<file path="src/rtl/rf_wb_arbiter_if.sv">
// Register-file writeback bus: pipeline/divider/load writeback sources, long-latency
// issue with scoreboard, operand hazard checks and the registered RF write port.
interface rf_wb_arbiter_if;
    logic        pipe_wb_valid;
    logic [4:0]  pipe_wb_idx;
    logic [31:0] pipe_wb_data;

    logic        div_valid;
    logic [4:0]  div_idx;
    logic [31:0] div_data;
    logic        div_ready;

    logic        mem_valid;
    logic [4:0]  mem_idx;
    logic [31:0] mem_data;
    logic        mem_ready;

    logic        issue_valid;
    logic [4:0]  issue_idx;
    logic        issue_ready;

    logic [4:0]  chk_rj_idx;
    logic [4:0]  chk_rk_idx;
    logic        rj_hazard;
    logic        rk_hazard;

    logic        rf_we;
    logic [4:0]  rf_idx;
    logic [31:0] rf_data;
    logic [31:0] pending;

    // Requesting side: the pipeline, divider, load unit and issue stage.
    modport master (
        output pipe_wb_valid, pipe_wb_idx, pipe_wb_data,
        output div_valid, div_idx, div_data,
        input  div_ready,
        output mem_valid, mem_idx, mem_data,
        input  mem_ready,
        output issue_valid, issue_idx,
        input  issue_ready,
        output chk_rj_idx, chk_rk_idx,
        input  rj_hazard, rk_hazard,
        input  rf_we, rf_idx, rf_data, pending
    );

    // Arbiter side.
    modport slave (
        input  pipe_wb_valid, pipe_wb_idx, pipe_wb_data,
        input  div_valid, div_idx, div_data,
        output div_ready,
        input  mem_valid, mem_idx, mem_data,
        output mem_ready,
        input  issue_valid, issue_idx,
        output issue_ready,
        input  chk_rj_idx, chk_rk_idx,
        output rj_hazard, rk_hazard,
        output rf_we, rf_idx, rf_data, pending
    );
endinterface

</file>
<file path="src/rtl/rf_wb_arbiter.sv">
// Single-port register-file writeback arbiter: pipeline has priority, divider and load
// return share round-robin; a pending-bit scoreboard tracks outstanding long-latency results.
module rf_wb_arbiter #(
    parameter bit WAW_STALL = 1'b1
) (
    input logic            clk,
    input logic            rstn,
    rf_wb_arbiter_if.slave bus
);
    typedef enum logic {SRC_DIV = 1'b0, SRC_MEM = 1'b1} src_e;

    src_e        last_grant;
    logic        div_gnt;
    logic        mem_gnt;
    logic        any_gnt;
    logic        issue_ok;
    logic [4:0]  wr_idx;
    logic [31:0] wr_data;
    logic [31:0] set_mask;
    logic [31:0] clr_mask;
    logic        rf_we_q;
    logic [4:0]  rf_idx_q;
    logic [31:0] rf_data_q;
    logic [31:0] pending_q;

    // Readies are gated by rstn so no handshake can complete while reset is held.
    always_comb begin
        div_gnt = rstn && !bus.pipe_wb_valid && bus.div_valid &&
                  (!bus.mem_valid || last_grant == SRC_MEM);
        mem_gnt = rstn && !bus.pipe_wb_valid && bus.mem_valid &&
                  (!bus.div_valid || last_grant == SRC_DIV);
        issue_ok = rstn && ((WAW_STALL == 1'b0) || !pending_q[bus.issue_idx] ||
                            (bus.issue_idx == 5'd0));
    end

    // NOTE: every always_comb output gets a default first so no latch is inferred.
    always_comb begin
        wr_idx   = bus.pipe_wb_idx;
        wr_data  = bus.pipe_wb_data;
        set_mask = '0;
        clr_mask = '0;
        if (div_gnt) begin
            wr_idx  = bus.div_idx;
            wr_data = bus.div_data;
        end else if (mem_gnt) begin
            wr_idx  = bus.mem_idx;
            wr_data = bus.mem_data;
        end
        any_gnt = bus.pipe_wb_valid || div_gnt || mem_gnt;
        if (div_gnt || mem_gnt)
            clr_mask[wr_idx] = 1'b1;
        if (bus.issue_valid && issue_ok && bus.issue_idx != 5'd0)
            set_mask[bus.issue_idx] = 1'b1;
    end

    // NOTE: sequential state uses non-blocking assignments only.
    always_ff @(posedge clk or negedge rstn) begin
        if (!rstn) begin
            rf_we_q    <= 1'b0;
            rf_idx_q   <= 5'd0;
            rf_data_q  <= 32'd0;
            pending_q  <= 32'd0;
            last_grant <= SRC_MEM;
        end else begin
            rf_we_q <= any_gnt && (wr_idx != 5'd0);
            if (any_gnt) begin
                rf_idx_q  <= wr_idx;
                rf_data_q <= wr_data;
            end
            // Set wins over a same-cycle clear; register 0 never becomes pending.
            pending_q <= ((pending_q & ~clr_mask) | set_mask) & ~32'd1;
            if (div_gnt)
                last_grant <= SRC_DIV;
            else if (mem_gnt)
                last_grant <= SRC_MEM;
        end
    end

    function automatic logic hazard(input logic [4:0] idx);
        return (idx != 5'd0) && (pending_q[idx] || (rf_we_q && rf_idx_q == idx));
    endfunction

    assign bus.div_ready   = div_gnt;
    assign bus.mem_ready   = mem_gnt;
    assign bus.issue_ready = issue_ok;
    assign bus.rj_hazard   = hazard(bus.chk_rj_idx);
    assign bus.rk_hazard   = hazard(bus.chk_rk_idx);
    assign bus.rf_we       = rf_we_q;
    assign bus.rf_idx      = rf_idx_q;
    assign bus.rf_data     = rf_data_q;
    assign bus.pending     = pending_q;
endmodule

</file>
<file path="src/flat_wrapper.sv">
// flat-port wrapper written by rule: the top's interface ports become plain ports
module rf_wb_arbiter_flat 
#(
    parameter bit WAW_STALL = 1'b1
)
  (clk, rstn, bus_pipe_wb_valid, bus_pipe_wb_idx, bus_pipe_wb_data, bus_div_valid, bus_div_idx, bus_div_data, bus_div_ready, bus_mem_valid, bus_mem_idx, bus_mem_data, bus_mem_ready, bus_issue_valid, bus_issue_idx, bus_issue_ready, bus_chk_rj_idx, bus_chk_rk_idx, bus_rj_hazard, bus_rk_hazard, bus_rf_we, bus_rf_idx, bus_rf_data, bus_pending);
  rf_wb_arbiter_if bus_i ();
  input logic clk;
  input logic rstn;
  input wire logic [$bits(bus_i.pipe_wb_valid)-1:0] bus_pipe_wb_valid;
  input wire logic [$bits(bus_i.pipe_wb_idx)-1:0] bus_pipe_wb_idx;
  input wire logic [$bits(bus_i.pipe_wb_data)-1:0] bus_pipe_wb_data;
  input wire logic [$bits(bus_i.div_valid)-1:0] bus_div_valid;
  input wire logic [$bits(bus_i.div_idx)-1:0] bus_div_idx;
  input wire logic [$bits(bus_i.div_data)-1:0] bus_div_data;
  output wire logic [$bits(bus_i.div_ready)-1:0] bus_div_ready;
  input wire logic [$bits(bus_i.mem_valid)-1:0] bus_mem_valid;
  input wire logic [$bits(bus_i.mem_idx)-1:0] bus_mem_idx;
  input wire logic [$bits(bus_i.mem_data)-1:0] bus_mem_data;
  output wire logic [$bits(bus_i.mem_ready)-1:0] bus_mem_ready;
  input wire logic [$bits(bus_i.issue_valid)-1:0] bus_issue_valid;
  input wire logic [$bits(bus_i.issue_idx)-1:0] bus_issue_idx;
  output wire logic [$bits(bus_i.issue_ready)-1:0] bus_issue_ready;
  input wire logic [$bits(bus_i.chk_rj_idx)-1:0] bus_chk_rj_idx;
  input wire logic [$bits(bus_i.chk_rk_idx)-1:0] bus_chk_rk_idx;
  output wire logic [$bits(bus_i.rj_hazard)-1:0] bus_rj_hazard;
  output wire logic [$bits(bus_i.rk_hazard)-1:0] bus_rk_hazard;
  output wire logic [$bits(bus_i.rf_we)-1:0] bus_rf_we;
  output wire logic [$bits(bus_i.rf_idx)-1:0] bus_rf_idx;
  output wire logic [$bits(bus_i.rf_data)-1:0] bus_rf_data;
  output wire logic [$bits(bus_i.pending)-1:0] bus_pending;
  assign bus_i.pipe_wb_valid = bus_pipe_wb_valid;
  assign bus_i.pipe_wb_idx = bus_pipe_wb_idx;
  assign bus_i.pipe_wb_data = bus_pipe_wb_data;
  assign bus_i.div_valid = bus_div_valid;
  assign bus_i.div_idx = bus_div_idx;
  assign bus_i.div_data = bus_div_data;
  assign bus_div_ready = bus_i.div_ready;
  assign bus_i.mem_valid = bus_mem_valid;
  assign bus_i.mem_idx = bus_mem_idx;
  assign bus_i.mem_data = bus_mem_data;
  assign bus_mem_ready = bus_i.mem_ready;
  assign bus_i.issue_valid = bus_issue_valid;
  assign bus_i.issue_idx = bus_issue_idx;
  assign bus_issue_ready = bus_i.issue_ready;
  assign bus_i.chk_rj_idx = bus_chk_rj_idx;
  assign bus_i.chk_rk_idx = bus_chk_rk_idx;
  assign bus_rj_hazard = bus_i.rj_hazard;
  assign bus_rk_hazard = bus_i.rk_hazard;
  assign bus_rf_we = bus_i.rf_we;
  assign bus_rf_idx = bus_i.rf_idx;
  assign bus_rf_data = bus_i.rf_data;
  assign bus_pending = bus_i.pending;
  rf_wb_arbiter #(.WAW_STALL(WAW_STALL)) u_core (.clk(clk), .rstn(rstn), .bus(bus_i));
endmodule
</file>
<file path="config.mk">
export PLATFORM = ihp-sg13g2
export DESIGN_NAME = rf_wb_arbiter_flat
export DESIGN_NICKNAME = d
export VERILOG_FILES = /design/src/rtl/rf_wb_arbiter_if.sv /design/src/rtl/rf_wb_arbiter.sv /design/src/flat_wrapper.sv
export SDC_FILE = /design/constraint.sdc
export NUM_CORES = 1
export LEC_CHECK = 0
export ABC_CLOCK_PERIOD_IN_PS = 2700
export BUFFER_PORTS_ARGS = -buffer_cell sg13g2_buf_2
export CAP_MARGIN = 20
export CORE_UTILIZATION = 50
export CTS_BUF_LIST = sg13g2_buf_4
export DETAILED_ROUTE_END_ITERATION = 12
export PLACE_DENSITY = 0.91
export RECOVER_POWER = 100
export SLEW_MARGIN = 10
export SYNTH_ARGS = -nofsm -noshare
export SYNTH_HDL_FRONTEND = slang
export SYNTH_SLANG_ARGS = --single-unit
</file>
<file path="constraint.sdc">
create_clock -name clk -period 2.7 [get_ports clk]
set_clock_uncertainty 0.05 [all_clocks]
set_input_delay 0.135 -clock clk [delete_from_list [all_inputs] [get_ports clk]]
set_output_delay 0.135 -clock clk [all_outputs]
set_load 0.005 [all_outputs]
</file>
# == After elaboration in Yosys (flattened, before gate mapping) ==
# Cells that the tools add are included.
# word_totals
rom_bits,0
elab_cells,68
output_inout_bits,75
ramBits,0
latchBits,0
input_bits,132
n_memories,0
ff_bits,70
# classes
n_bitwise,4
div,0
eq_ne,2
muxes,18
n_reduce_logical,33
magnitude_cmp,6
add_sub_neg,0
shift,0
multipliers,0
# op_table
operator,n
two-way mux 32 bit,4
AND 32 bit,1
inverter 32 bit,1
bitwise OR 32 bit,1
"< comparator 5 x 6 -> 1 bit, second input constant",4
nonzero test 5 bit,4
binary-select mux 1 bit (select 5 bit),3
logical AND 1 bit,15
demux 1 bit (select 5 bit),2
== test 5 bit,2
">= comparator 5 x 1 -> 1 bit, second input constant",2
two-way mux 5 bit,2
logical OR 1 bit,8
two-way mux 1 bit,7
zero test 5 bit,1
zero test 1 bit,4
nonzero test 2 bit,1
inverter 1 bit,1

# == Longest topological paths before layout ==
# Gate-level depths: netlist of the first run.
# depth
word_depth,14
depth_mapped,9
ltp_nobuf,7

# == Least setup slack after synthesis of the first run ==
# No wires, ideal clock.
# synth_path
path_kind,in2reg
startpoint,input port bus_issue_idx[1]
endpoint,register u_core.pending_q[10] (netlist: u_core.bus.pending[10])
slack_ps,1369
n_path_buf,4
cell_stages,8
arrival_time_ps,1164
cell_sequence,buf_2 > buf_4 > mux4_1 > a221oi_1 > buf_2 > and2_1 > buf_2 > a21o_1
# synth_via
elab_chain_len,9
# synth_lines
element,line,rtl
from (decl),flat_wrapper.sv:22,input wire logic [$bits(bus_i.issue_idx)-1:0] bus_issue_idx;
binary-select mux 1 bit (select 5 bit),rf_wb_arbiter.sv:32,issue_ok = rstn && ((WAW_STALL == 1'b0) || !pending_q[bus.issue_idx] ||
two-way mux 1 bit (not written as such),rf_wb_arbiter.sv:32,
zero test 1 bit,rf_wb_arbiter.sv:32,
logical OR 1 bit (*),rf_wb_arbiter.sv:32,
logical AND 1 bit (*),rf_wb_arbiter.sv:32,
via bus_issue_ready,flat_wrapper.sv:23,output wire logic [$bits(bus_i.issue_ready)-1:0] bus_issue_ready;
logical AND 1 bit (*) (2 in a row),rf_wb_arbiter.sv:52,if (bus.issue_valid && issue_ok && bus.issue_idx != 5'd0)
two-way mux 32 bit (*),rf_wb_arbiter.sv:52,
bitwise OR 32 bit (*),rf_wb_arbiter.sv:71,pending_q <= ((pending_q & ~clr_mask) | set_mask) & ~32'd1;
to (signal assigned),rf_wb_arbiter.sv:71,
to (decl),rf_wb_arbiter.sv:24,logic [31:0] pending_q;
# Mark *: on every way through the listed nets, which the timed path passes. The rest lies on a longest branch. The select of a mux whose other input is x is not followed.
# A chain may end at the register's enable or synchronous reset.

# == Worst setup path in the final report of the first run ==
# layout_path
startpoint,input port rstn
endpoint,register u_core.pending_q[18] (netlist: u_core.bus.pending[18])
# layout_via
elab_chain_len,13
# layout_lines
element,line,rtl
from (decl),flat_wrapper.sv:9,input logic rstn;
logical AND 1 bit,"rf_wb_arbiter.sv:28, rf_wb_arbiter.sv:30",
logical AND 1 bit (2 in a row),rf_wb_arbiter.sv:30,mem_gnt = rstn && !bus.pipe_wb_valid && bus.mem_valid &&
two-way mux 5 bit,rf_wb_arbiter.sv:45,end else if (mem_gnt) begin
two-way mux 5 bit,rf_wb_arbiter.sv:42,if (div_gnt) begin
< comparator 5 x 6 -> 1 bit (not written as such) / >= comparator 5 x 1 -> 1 bit (equally long branches),rf_wb_arbiter.sv:51,clr_mask[wr_idx] = 1'b1;
logical AND 1 bit (not written as such),rf_wb_arbiter.sv:51,
two-way mux 1 bit (not written as such),rf_wb_arbiter.sv:51,
demux 1 bit (select 5 bit),rf_wb_arbiter.sv:51,
two-way mux 32 bit,rf_wb_arbiter.sv:50,if (div_gnt || mem_gnt)
inverter 32 bit,rf_wb_arbiter.sv:71,
AND 32 bit,rf_wb_arbiter.sv:71,
bitwise OR 32 bit (*),rf_wb_arbiter.sv:71,
# Every way passes the cells marked *; elsewhere a longest branch is shown, timed or not.

==> results.yml, run 1 <==
worst_setup_path:
  worst_ep_required_time_ps: 2810
  worstPathMaxFanout: 8
  r2r_slack_ps: 720
  slowest_stage: "a221oi_1"
  critical_path_class: "input pin to register"
  slowest_delay_ps: 540
  cp.arrival_ps: 2360
  critPathLaunchType: "input pin"
  path_common_cell: "buf_1"
  end_kind: "register"
  crit_chain: "dlygate4sd3_1 > buf_1 > nand3b_1 > or2_1 > buf_1 > inv_1 > nand2b_1 > a221oi_1 > nand3_1 > a21o_1"
  rr_worst_depth: 8
route:
  routed_wl_um: 25300
  drt-pass1-iter-count: 4
  wl_metal2_um: 13900
  route.metal4.wl_um: 1980
  routedWlPerCell_um: 34.7
  metal3WireLength_um: 9380
  first_iter_violations: 340
  drc: 0
  num_vias: 4949
  ant_nets: 0
  viasPerCell: 6.79
pwr:
  cellLeakagePower_uw: 0.487
  vdd_drop_max_mv: 6.14
  power_density_nw_per_um2: 271
layout:
  synthToLayoutAreaGrowth_pct: 21.3
  final_util_pct: 62.1
  fin_nets: 853
  drive_above_1_share_pct: 21.4
  antenna_cells: 0
sta:
  rsz0062_at_grt: "no"
  worst-slew-pin-transition_ps: 613
  setup_ws_ps: 456
  slew_violations: 0
  relSlewSlack_pct: 75.5
  setup_tns_ps: 0
  period_needed_ps: 2240
  timing.final.hold_violations: 0
  finalSetupViolCount: 0
  drv_fanout: 1
  fin_crit_sh_pct: 83.1
  fmax_ghz: 0.446
  hold_slack_ps: 89.2
clock_tree:
  cts_tree: "built"
  cts-root-buf: "buf_4"
  cts_buffer_depth: 2
  cts_buffers: 17
  clkSlewWorstSetupHoldPaths_ps: 40
  clock_latency_ps: 280
  cts_setup_buffers: 0
  htree_levels: 4
  cts_resized: 0
  cts_sinks: 70
global_route:
  grt_pass1_wl_um: 37000
  antenna_found_initial: 0
  grt_max_degree: 17
  grt.overflow.total: 0
  gr-usage-all-layers_pct: 11.6
  grt_pass1_vias: 4803
placed_design:
  io_buffers: 205
  gp_congestion: 0.540
  dp_hpwl_um: 21100
  pre_cts_ws_ps: 696
synthesis:
  syn_area_um2: 9110
  synth-seq-cells: 70
  syn_inst: 495
  synth.distinct_cells: 40
  syn_area_per_cell_um2: 18.4
  synth_warnings: 1
  syn-num-nets: 627
  yosysSeqAreaShare_pct: 37.7
floorplan:
  rows: 35
  coreArea_um2: 17800
  dieHeight_um: 170
  io_pins: 207
  initial_core_util_pct: 51.2
  dieArea_um2: 28900
  taps: 0
  die_x_um: 170
run_status:
  status: "finished, violations left"
  violations: "max-fanout violations"
worst_hold_path:
  holdPathStages: 3
  min_path_type: "input pin to register"
run:
  max-cap-violations: 0
synthesized netlist by cell type:
library cell / instances / area [um^2]
and4_2: 1 / 16.3
buf_4: 6 / 87.1
nor3_2: 2 / 32.7
inv_2: 1 / 7.26
nor3_1: 7 / 63.5
nor2_1: 25 / 181
xor2_1: 8 / 116
nand3b_1: 2 / 25.4
a21oi_1: 20 / 181
nand4_1: 4 / 43.5
nor4_1: 8 / 87.1
a21oi_2: 1 / 14.5
a221oi_1: 7 / 102
or3_2: 4 / 58.1
or2_2: 1 / 10.9
inv_4: 1 / 10.9
nand2b_2: 2 / 29.0
mux4_1: 23 / 876
or4_1: 1 / 14.5
nand2b_1: 8 / 72.6
inv_1: 26 / 142
mux2_1: 104 / 1890
or3_1: 1 / 12.7
o21ai_1: 18 / 163
nand2_1: 16 / 116
nor2b_1: 4 / 36.3
and3_1: 12 / 152
and2_1: 14 / 127
buf_8: 1 / 23.6
and4_1: 5 / 72.6
nand3_1: 23 / 209
nand2_2: 1 / 10.9
a22oi_1: 1 / 10.8
buf_2: 15 / 136
xnor2_1: 2 / 29.0
buf_1: 19 / 138
tielo: 1 / 7.26
or2_1: 2 / 18.1
a21o_1: 28 / 356
dfrbpq_1: 70 / 3430
layout make-up:
cell class / instances / area (um^2)
repair buffers: 248 / 2040
flip-flops and latches: 70 / 3430
clock buffers: 17 / 247
fillers: 933 / 6740
tie cells: 1 / 7.26
inverters: 28 / 152
clock inverters: 10 / 54.4
multi-input cells: 355 / 5110
placed cells by master, fill, tap and decap left out, drive strengths merged, types with 2 or more instances in the layout:
master,instances
and2,14
nand2b,10
xor2,8
and4,6
nor2,25
nand3b,2
nand3,23
a221oi,7
mux4,23
mux2,104
a21oi,21
dfrbpq,70
nand4,4
nand2,17
nor2b,4
buf,264
and3,12
or2,3
o21ai,18
or3,5
nor3,9
xnor2,2
a21o,28
nor4,8
inv,38
power breakdown:
| part | switching, uW | internal [uW] |
|---|---|---|
| registers | 158 | 1630 |
| logic | 318 | 396 |
| clock network | 252 | 240 |
cells by family after synthesis:
| family | synth area share, % |
|---|---|
| simple gates | 15.3 |
| other cells | 0.0797 |
| compound gates | 9.09 |
| xor+xnor | 1.59 |
| flops | 37.7 |
| mux | 30.3 |
| buf+inv | 5.98 |
final timing paths:
path,to,from
max,u_core.bus.pending[18],rstn
min,u_core.bus.rf_data[15],bus_div_data[15]
max reg2reg,u_core.bus.pending[18],u_core.last_grant
min reg2reg,u_core.bus.rf_data[0],u_core.bus.rf_data[0]
max in group asynchronous,u_core.bus.pending[9],rstn
min in group asynchronous,u_core.last_grant,rstn
through the flow:
| step | power, uW | instances | cell area, um^2 |
|---|---|---|---|
| after floorplan | 2160 | 495 | 9110 |
| after global placement | 2500 | 701 | 10900 |
| after detailed placement | 2550 | 701 | 10900 |
| after CTS | 3030 | 728 | 11200 |
| after global routing | 3110 | 729 | 11000 |
| final | 2990 | 729 | 11000 |
critical path, delay by kind of cell:
kind / cells / cell delay [ps]
AOI/OAI and AO/OA: 2 / 680
buffers and inverters: 4 / 790
and+or+nand+nor: 4 / 740
flip-flops by register name, indices dropped and copies added, names as in the netlist:
register and cells:
u_core.bus.rf_data 32, u_core.bus.pending 31, u_core.bus.rf_idx 5, u_core.bus.rf_we 1, u_core.last_grant 1
routing by layer:
metal	part of all wire, %	vias to the layer above	track usage [%]
Metal1	-	2325	-
Metal2	55	2334	32.6
Metal3	37	283	15.1
Metal4	7.8	7	0.918
Metal5	0.25	-	0
repair_timing:
item | CTS | global route
hold buffers | 0 | 1
hold endpoints to repair | 0 | 1
endpoints found under the setup margin | 0 | 0
Power figures use the tool's default switching activity.
==> inputs of run 2 (changes only) <==
Settings changed: ABC_CLOCK_PERIOD_IN_PS 2700 to 2020, CORE_UTILIZATION 50 to 48.
Clock period 2.7 ns to 2.02 ns, I/O delays scaled along.
==> results.yml, run 2 (same netlist as run 1, synthesis figures left out) <==
global_route:
  antenna_found_initial: 0
  grt_pass1_vias: 4899
  gr-usage-all-layers_pct: 11.3
  grt_max_degree: 17
  grt.overflow.total: 0
  grt_pass1_wl_um: 37200
worst_setup_path:
  end_kind: "register"
  critPathLaunchType: "register"
  r2r-start: "u_core.last_grant"
  worstPathMaxFanout: 7
  crit_chain: "and2_1 > or2_1 > buf_1 > buf_1 > nand3_1 > a21oi_1 > nand3_1 > a21o_1"
  r2r_end: "u_core.bus.pending[25]"
  rr_worst_depth: 8
  cp-startpoint: "u_core.last_grant"
  r2r_slack_ps: 170
  worst_ep_required_time_ps: 2120
  slowest_stage: "a21oi_1"
  slowest_delay_ps: 330
  cp.arrival_ps: 1950
  crit_family: "simple AND/OR/NAND/NOR gates"
  critical_path_class: "register to register"
  crit_buf_inv: 2
pwr:
  combPwrFrac_pct: 24.0
  cellLeakagePower_uw: 0.534
  vdd_drop_max_mv: 4.65
  switching_share_pct: 23.8
  seq_power_share_pct: 59.5
  p_clk_share_pct: 16.5
  p_sw_uw: 947
  power_density_nw_per_um2: 358
  internal_power_uw: 3030
sta:
  drv_fanout: 1
  timing.final.hold_violations: 0
  fmax_ghz: 0.541
  rsz0062_at_grt: "no"
  period_needed_ps: 1850
  setup_tns_ps: 0
  relSlewSlack_pct: 80.4
  finalSetupViolCount: 0
  slew_violations: 0
  fin_crit_sh_pct: 91.5
  worst-slew-pin-transition_ps: 492
placed_design:
  gp_congestion: 0.549
  dp_hpwl_um: 21300
  place_area_um2: 10900
  io_buffers: 205
floorplan:
  coreArea_um2: 18700
  dieArea_um2: 29800
  taps: 0
  dieHeight_um: 173
  io_pins: 207
  initial_core_util_pct: 48.7
  die_x_um: 173
  rows: 36
layout:
  fillCellCount: 1028
  multi_input_area_um2: 5120
  fin_nets: 858
  largest_register_ffs: 32
  final_common_cell: "buf_2"
  antenna_cells: 0
  drive_above_1_share_pct: 21.7
  final_cell_mix: "buf_2, buf_1, mux2_1"
  stdcell_area_um2: 11100
  synthToLayoutAreaGrowth_pct: 21.7
  regArea_um2: 3430
clock_tree:
  cts-root-buf: "buf_4"
  cts_buffer_depth: 2
  htree_levels: 4
  cts_setup_buffers: 0
  ctsHoldBuffers: 0
  cts_buffers: 17
  clock_latency_ps: 270
  cts_sinks: 70
  clkSlewWorstSetupHoldPaths_ps: 50
  cts_resized: 0
  cts_tree: "built"
route:
  wl_metal2_um: 14300
  routed_wl_um: 25200
  routedWlPerCell_um: 34.3
  drt-pass1-iter-count: 5
  first_iter_violations: 349
  viasPerCell: 6.82
  num_vias: 5004
  ant_nets: 0
  route.metal4.wl_um: 1700
  drc: 0
  metal3WireLength_um: 9210
run_status:
  status: "finished, violations left"
  violations: "max-fanout violations"
run:
  max-cap-violations: 0
worst_hold_path:
  holdPathStages: 3
  min-delay-start: "bus_div_data[23]"
  hold_end: "u_core.bus.rf_data[23]"
  min_path_type: "input pin to register"
## run 2: cell count changes in the layout (fill, tap and decap cells not counted)
cell | previous run | this run
buf_1 | 117 | 122
nand2b_1 | 10 | 8
nand2b_2 | 0 | 2
buf_2 | 130 | 131
dlygate4sd3_1 | 1 | 0
## run 2: through the flow
stage	setup slack, ps	hold slack [ps]	util, %	std cells	power [uW]
final	171	59.3	59.3	734	3970
after global routing	47.4	32.5	59.3	734	4150
after CTS	217	49.3	60.1	734	4050
after detailed placement	274	259	58.5	707	3390
after global placement	401	258	58.5	707	3340
after floorplan	723	148	-	495	2890
## run 2: power groups by stage
stage	clock network (uW)	logic [uW]	registers [uW]
after global routing	722	1040	2390
after global placement	0	968	2380
after detailed placement	0	1010	2390
final	655	955	2360
after CTS	667	1010	2370
after floorplan	0	568	2320
## run 2: final cells by class
class | count | share of cell area (%)
Sequential cell | 70 | 30.9
Tie cell | 1 | 0.0655
Inverter | 28 | 1.38
Timing Repair Buffer | 253 | 18.7
Clock buffer | 17 | 2.23
Multi-Input combinational cell | 355 | 46.2
Clock inverter | 10 | 0.491
## run 2: worst max-delay path by stage
| stage | endpoint | slack [ps] | cells past startpoint |
|---|---|---|---|
| floorplan | u_core.bus.pending[10] | 720 | 8 |
| global placement | u_core.bus.pending[12] | 400 | 8 |
| detailed placement | u_core.bus.pending[12] | 270 | 8 |
| CTS | bus_issue_ready | 220 | 7 |
| global route | u_core.bus.pending[25] | 50 | 8 |
| finish | u_core.bus.pending[25] | 170 | 8 |
## run 2: worst min-delay path, stage by stage
cell and delay [ps]:
buf_2 50, mux2_1 90, mux2_1 90
## run 2: per-layer routing
metal	GRT usage, %	share of wire (%)	vias up
Metal5	0	0.064	-
Metal4	0.507	6.7	4
Metal3	14.3	37	253
Metal2	32.4	57	2407
Metal1	-	-	2340
==> inputs of run 3 (changes only) <==
Settings changed: CORE_ASPECT_RATIO set to 1.75, CORE_MARGIN set to 20, CORE_UTILIZATION 48 to 43, PLACE_DENSITY 0.91 to 0.84.
==> results.yml, run 3 (same netlist as run 1, synthesis figures left out) <==
worst_setup_path:
  cp.arrival_ps: 2000
  worst_ep_required_time_ps: 2150
  slowest_stage: "dlygate4sd3_1"
  slowest_delay_ps: 350
  worstPathMaxFanout: 8
  critPathLaunchType: "input pin"
  end_kind: "register"
  critical_path_class: "input pin to register"
  crit_chain: "dlygate4sd3_1 > buf_2 > nand3b_1 > buf_1 > o21ai_1 > nand3_1 > a221oi_1 > buf_2 > nand3_1 > a21o_1"
placed_design:
  dp_hpwl_um: 21400
  place_inst: 699
  io_buffers: 205
  gp_congestion: 0.602
floorplan:
  rows: 50
  io_pins: 207
  dieArea_um2: 34900
  coreArea_um2: 20700
  taps: 0
  dieHeight_um: 233
  initial_core_util_pct: 44.0
  die_x_um: 150
pwr:
  combPwrFrac_pct: 23.9
  p_sw_uw: 948
  vdd_drop_max_mv: 4.87
  cellLeakagePower_uw: 0.657
  p_clk_share_pct: 16.5
  internal_power_uw: 3020
  power_density_nw_per_um2: 360
  switching_share_pct: 23.9
  seq_power_share_pct: 59.7
clock_tree:
  cts_setup_buffers: 0
  cts_sinks: 70
  clock_latency_ps: 290
  htree_levels: 4
  cts_buffer_depth: 2
  cts-root-buf: "buf_4"
  cts_buffers: 17
  cts_tree: "built"
  clkSlewWorstSetupHoldPaths_ps: 40
route:
  routedWlPerCell_um: 34.6
  metal3WireLength_um: 9980
  route.metal4.wl_um: 1400
  drc: 0
  routed_wl_um: 25100
  num_vias: 4771
  viasPerCell: 6.56
  drt-pass1-iter-count: 5
  ant_nets: 0
  first_iter_violations: 411
  wl_metal2_um: 13700
sta:
  timing.final.hold_violations: 0
  relSlewSlack_pct: 84.6
  fmax_ghz: 0.535
  worst-slew-pin-transition_ps: 386
  drv_fanout: 1
  fin_crit_sh_pct: 92.6
  rsz0062_at_grt: "no"
  setup_tns_ps: 0
  finalSetupViolCount: 0
  period_needed_ps: 1870
  slew_violations: 0
layout:
  synthToLayoutAreaGrowth_pct: 21.2
  fin_nets: 851
  final_common_cell: "buf_2"
  multi_input_area_um2: 5110
  final_cell_mix: "buf_2, buf_1, mux2_1"
  fillCellCount: 1198
  antenna_cells: 0
  drive_above_1_share_pct: 22.1
  final_cells: 727
  largest_register_ffs: 32
  regArea_um2: 3430
run_status:
  violations: "max-fanout violations"
  status: "finished, violations left"
global_route:
  grt_max_degree: 17
  grt_pass1_vias: 4793
  grt_pass1_wl_um: 36900
  grt.overflow.total: 0
  gr-usage-all-layers_pct: 9.69
  antenna_found_initial: 0
worst_hold_path:
  min_path_type: "input pin to register"
run:
  max-cap-violations: 0
## run 3: power by group through the flow
stage,Clock (uW),Combinational (uW),Sequential (uW)
floorplan,0,568,2320
global placement,0,971,2370
detailed placement,0,1000,2390
CTS,663,1010,2370
global route,719,1030,2390
finish,654,949,2370
## run 3: per-layer routing
metal / track usage (%) / part of all wire (%) / vias to the layer above
Metal1: - / - / 2323
Metal2: 25.9 / 55 / 2221
Metal3: 13.7 / 40 / 225
Metal4: 0.465 / 5.6 / 2
Metal5: 0 / 0.080 / -
## run 3: repair_timing
| action | CTS | global route |
|---|---|---|
| gates resized for setup | 0 | 1 |
| setup endpoints to repair | 0 | 7 |
| hold buffers | 1 | 0 |
| endpoints found under the hold margin | 1 | 0 |
## run 3: cell type report
class	count	area share (%)
repair buffers	246	18.5
multi-input cells	355	46.3
inverters	28	1.38
tie cells	1	0.0658
clock inverters	10	0.493
flip-flops and latches	70	31.1
clock buffers	17	2.24
## run 3: metrics by stage
step / setup WS [ps] / util [%] / power, uW / hold slack, ps / area, um^2
detailed placement: 192 / 52.6 / 3390 / 260 / 10900
floorplan: 723 / - / 2890 / 148 / 9110
global route: 6.15 / 53.4 / 4150 / 5.57 / 11000
global placement: 321 / 52.6 / 3340 / 258 / 10900
finish: 149 / 53.4 / 3970 / 43.1 / 11000
CTS: 130 / 54.1 / 4040 / 27.3 / 11200
## run 3: path summary, 6_finish.rpt
check                                      start                      to  slack, ps  cells past startpoint
max                                         rstn  u_core.bus.pending[21]        150                     10
max in group asynchronous                   rstn  u_core.bus.rf_data[20]        700                      5
min in group asynchronous                   rstn  u_core.bus.pending[29]        380                      2
min reg2reg                u_core.bus.rf_data[0]   u_core.bus.rf_data[0]        270                      1
max reg2reg                    u_core.last_grant  u_core.bus.rf_data[23]        330                      6
min                             bus_div_data[17]  u_core.bus.rf_data[17]         40                      3
## run 3: worst max-delay path, delay by kind of cell
| kind | cells | cell delay, ps |
|---|---|---|
| AOI/OAI and AO/OA | 3 | 570 |
| and+or+nand+nor | 3 | 470 |
| buffers and inverters | 4 | 850 |
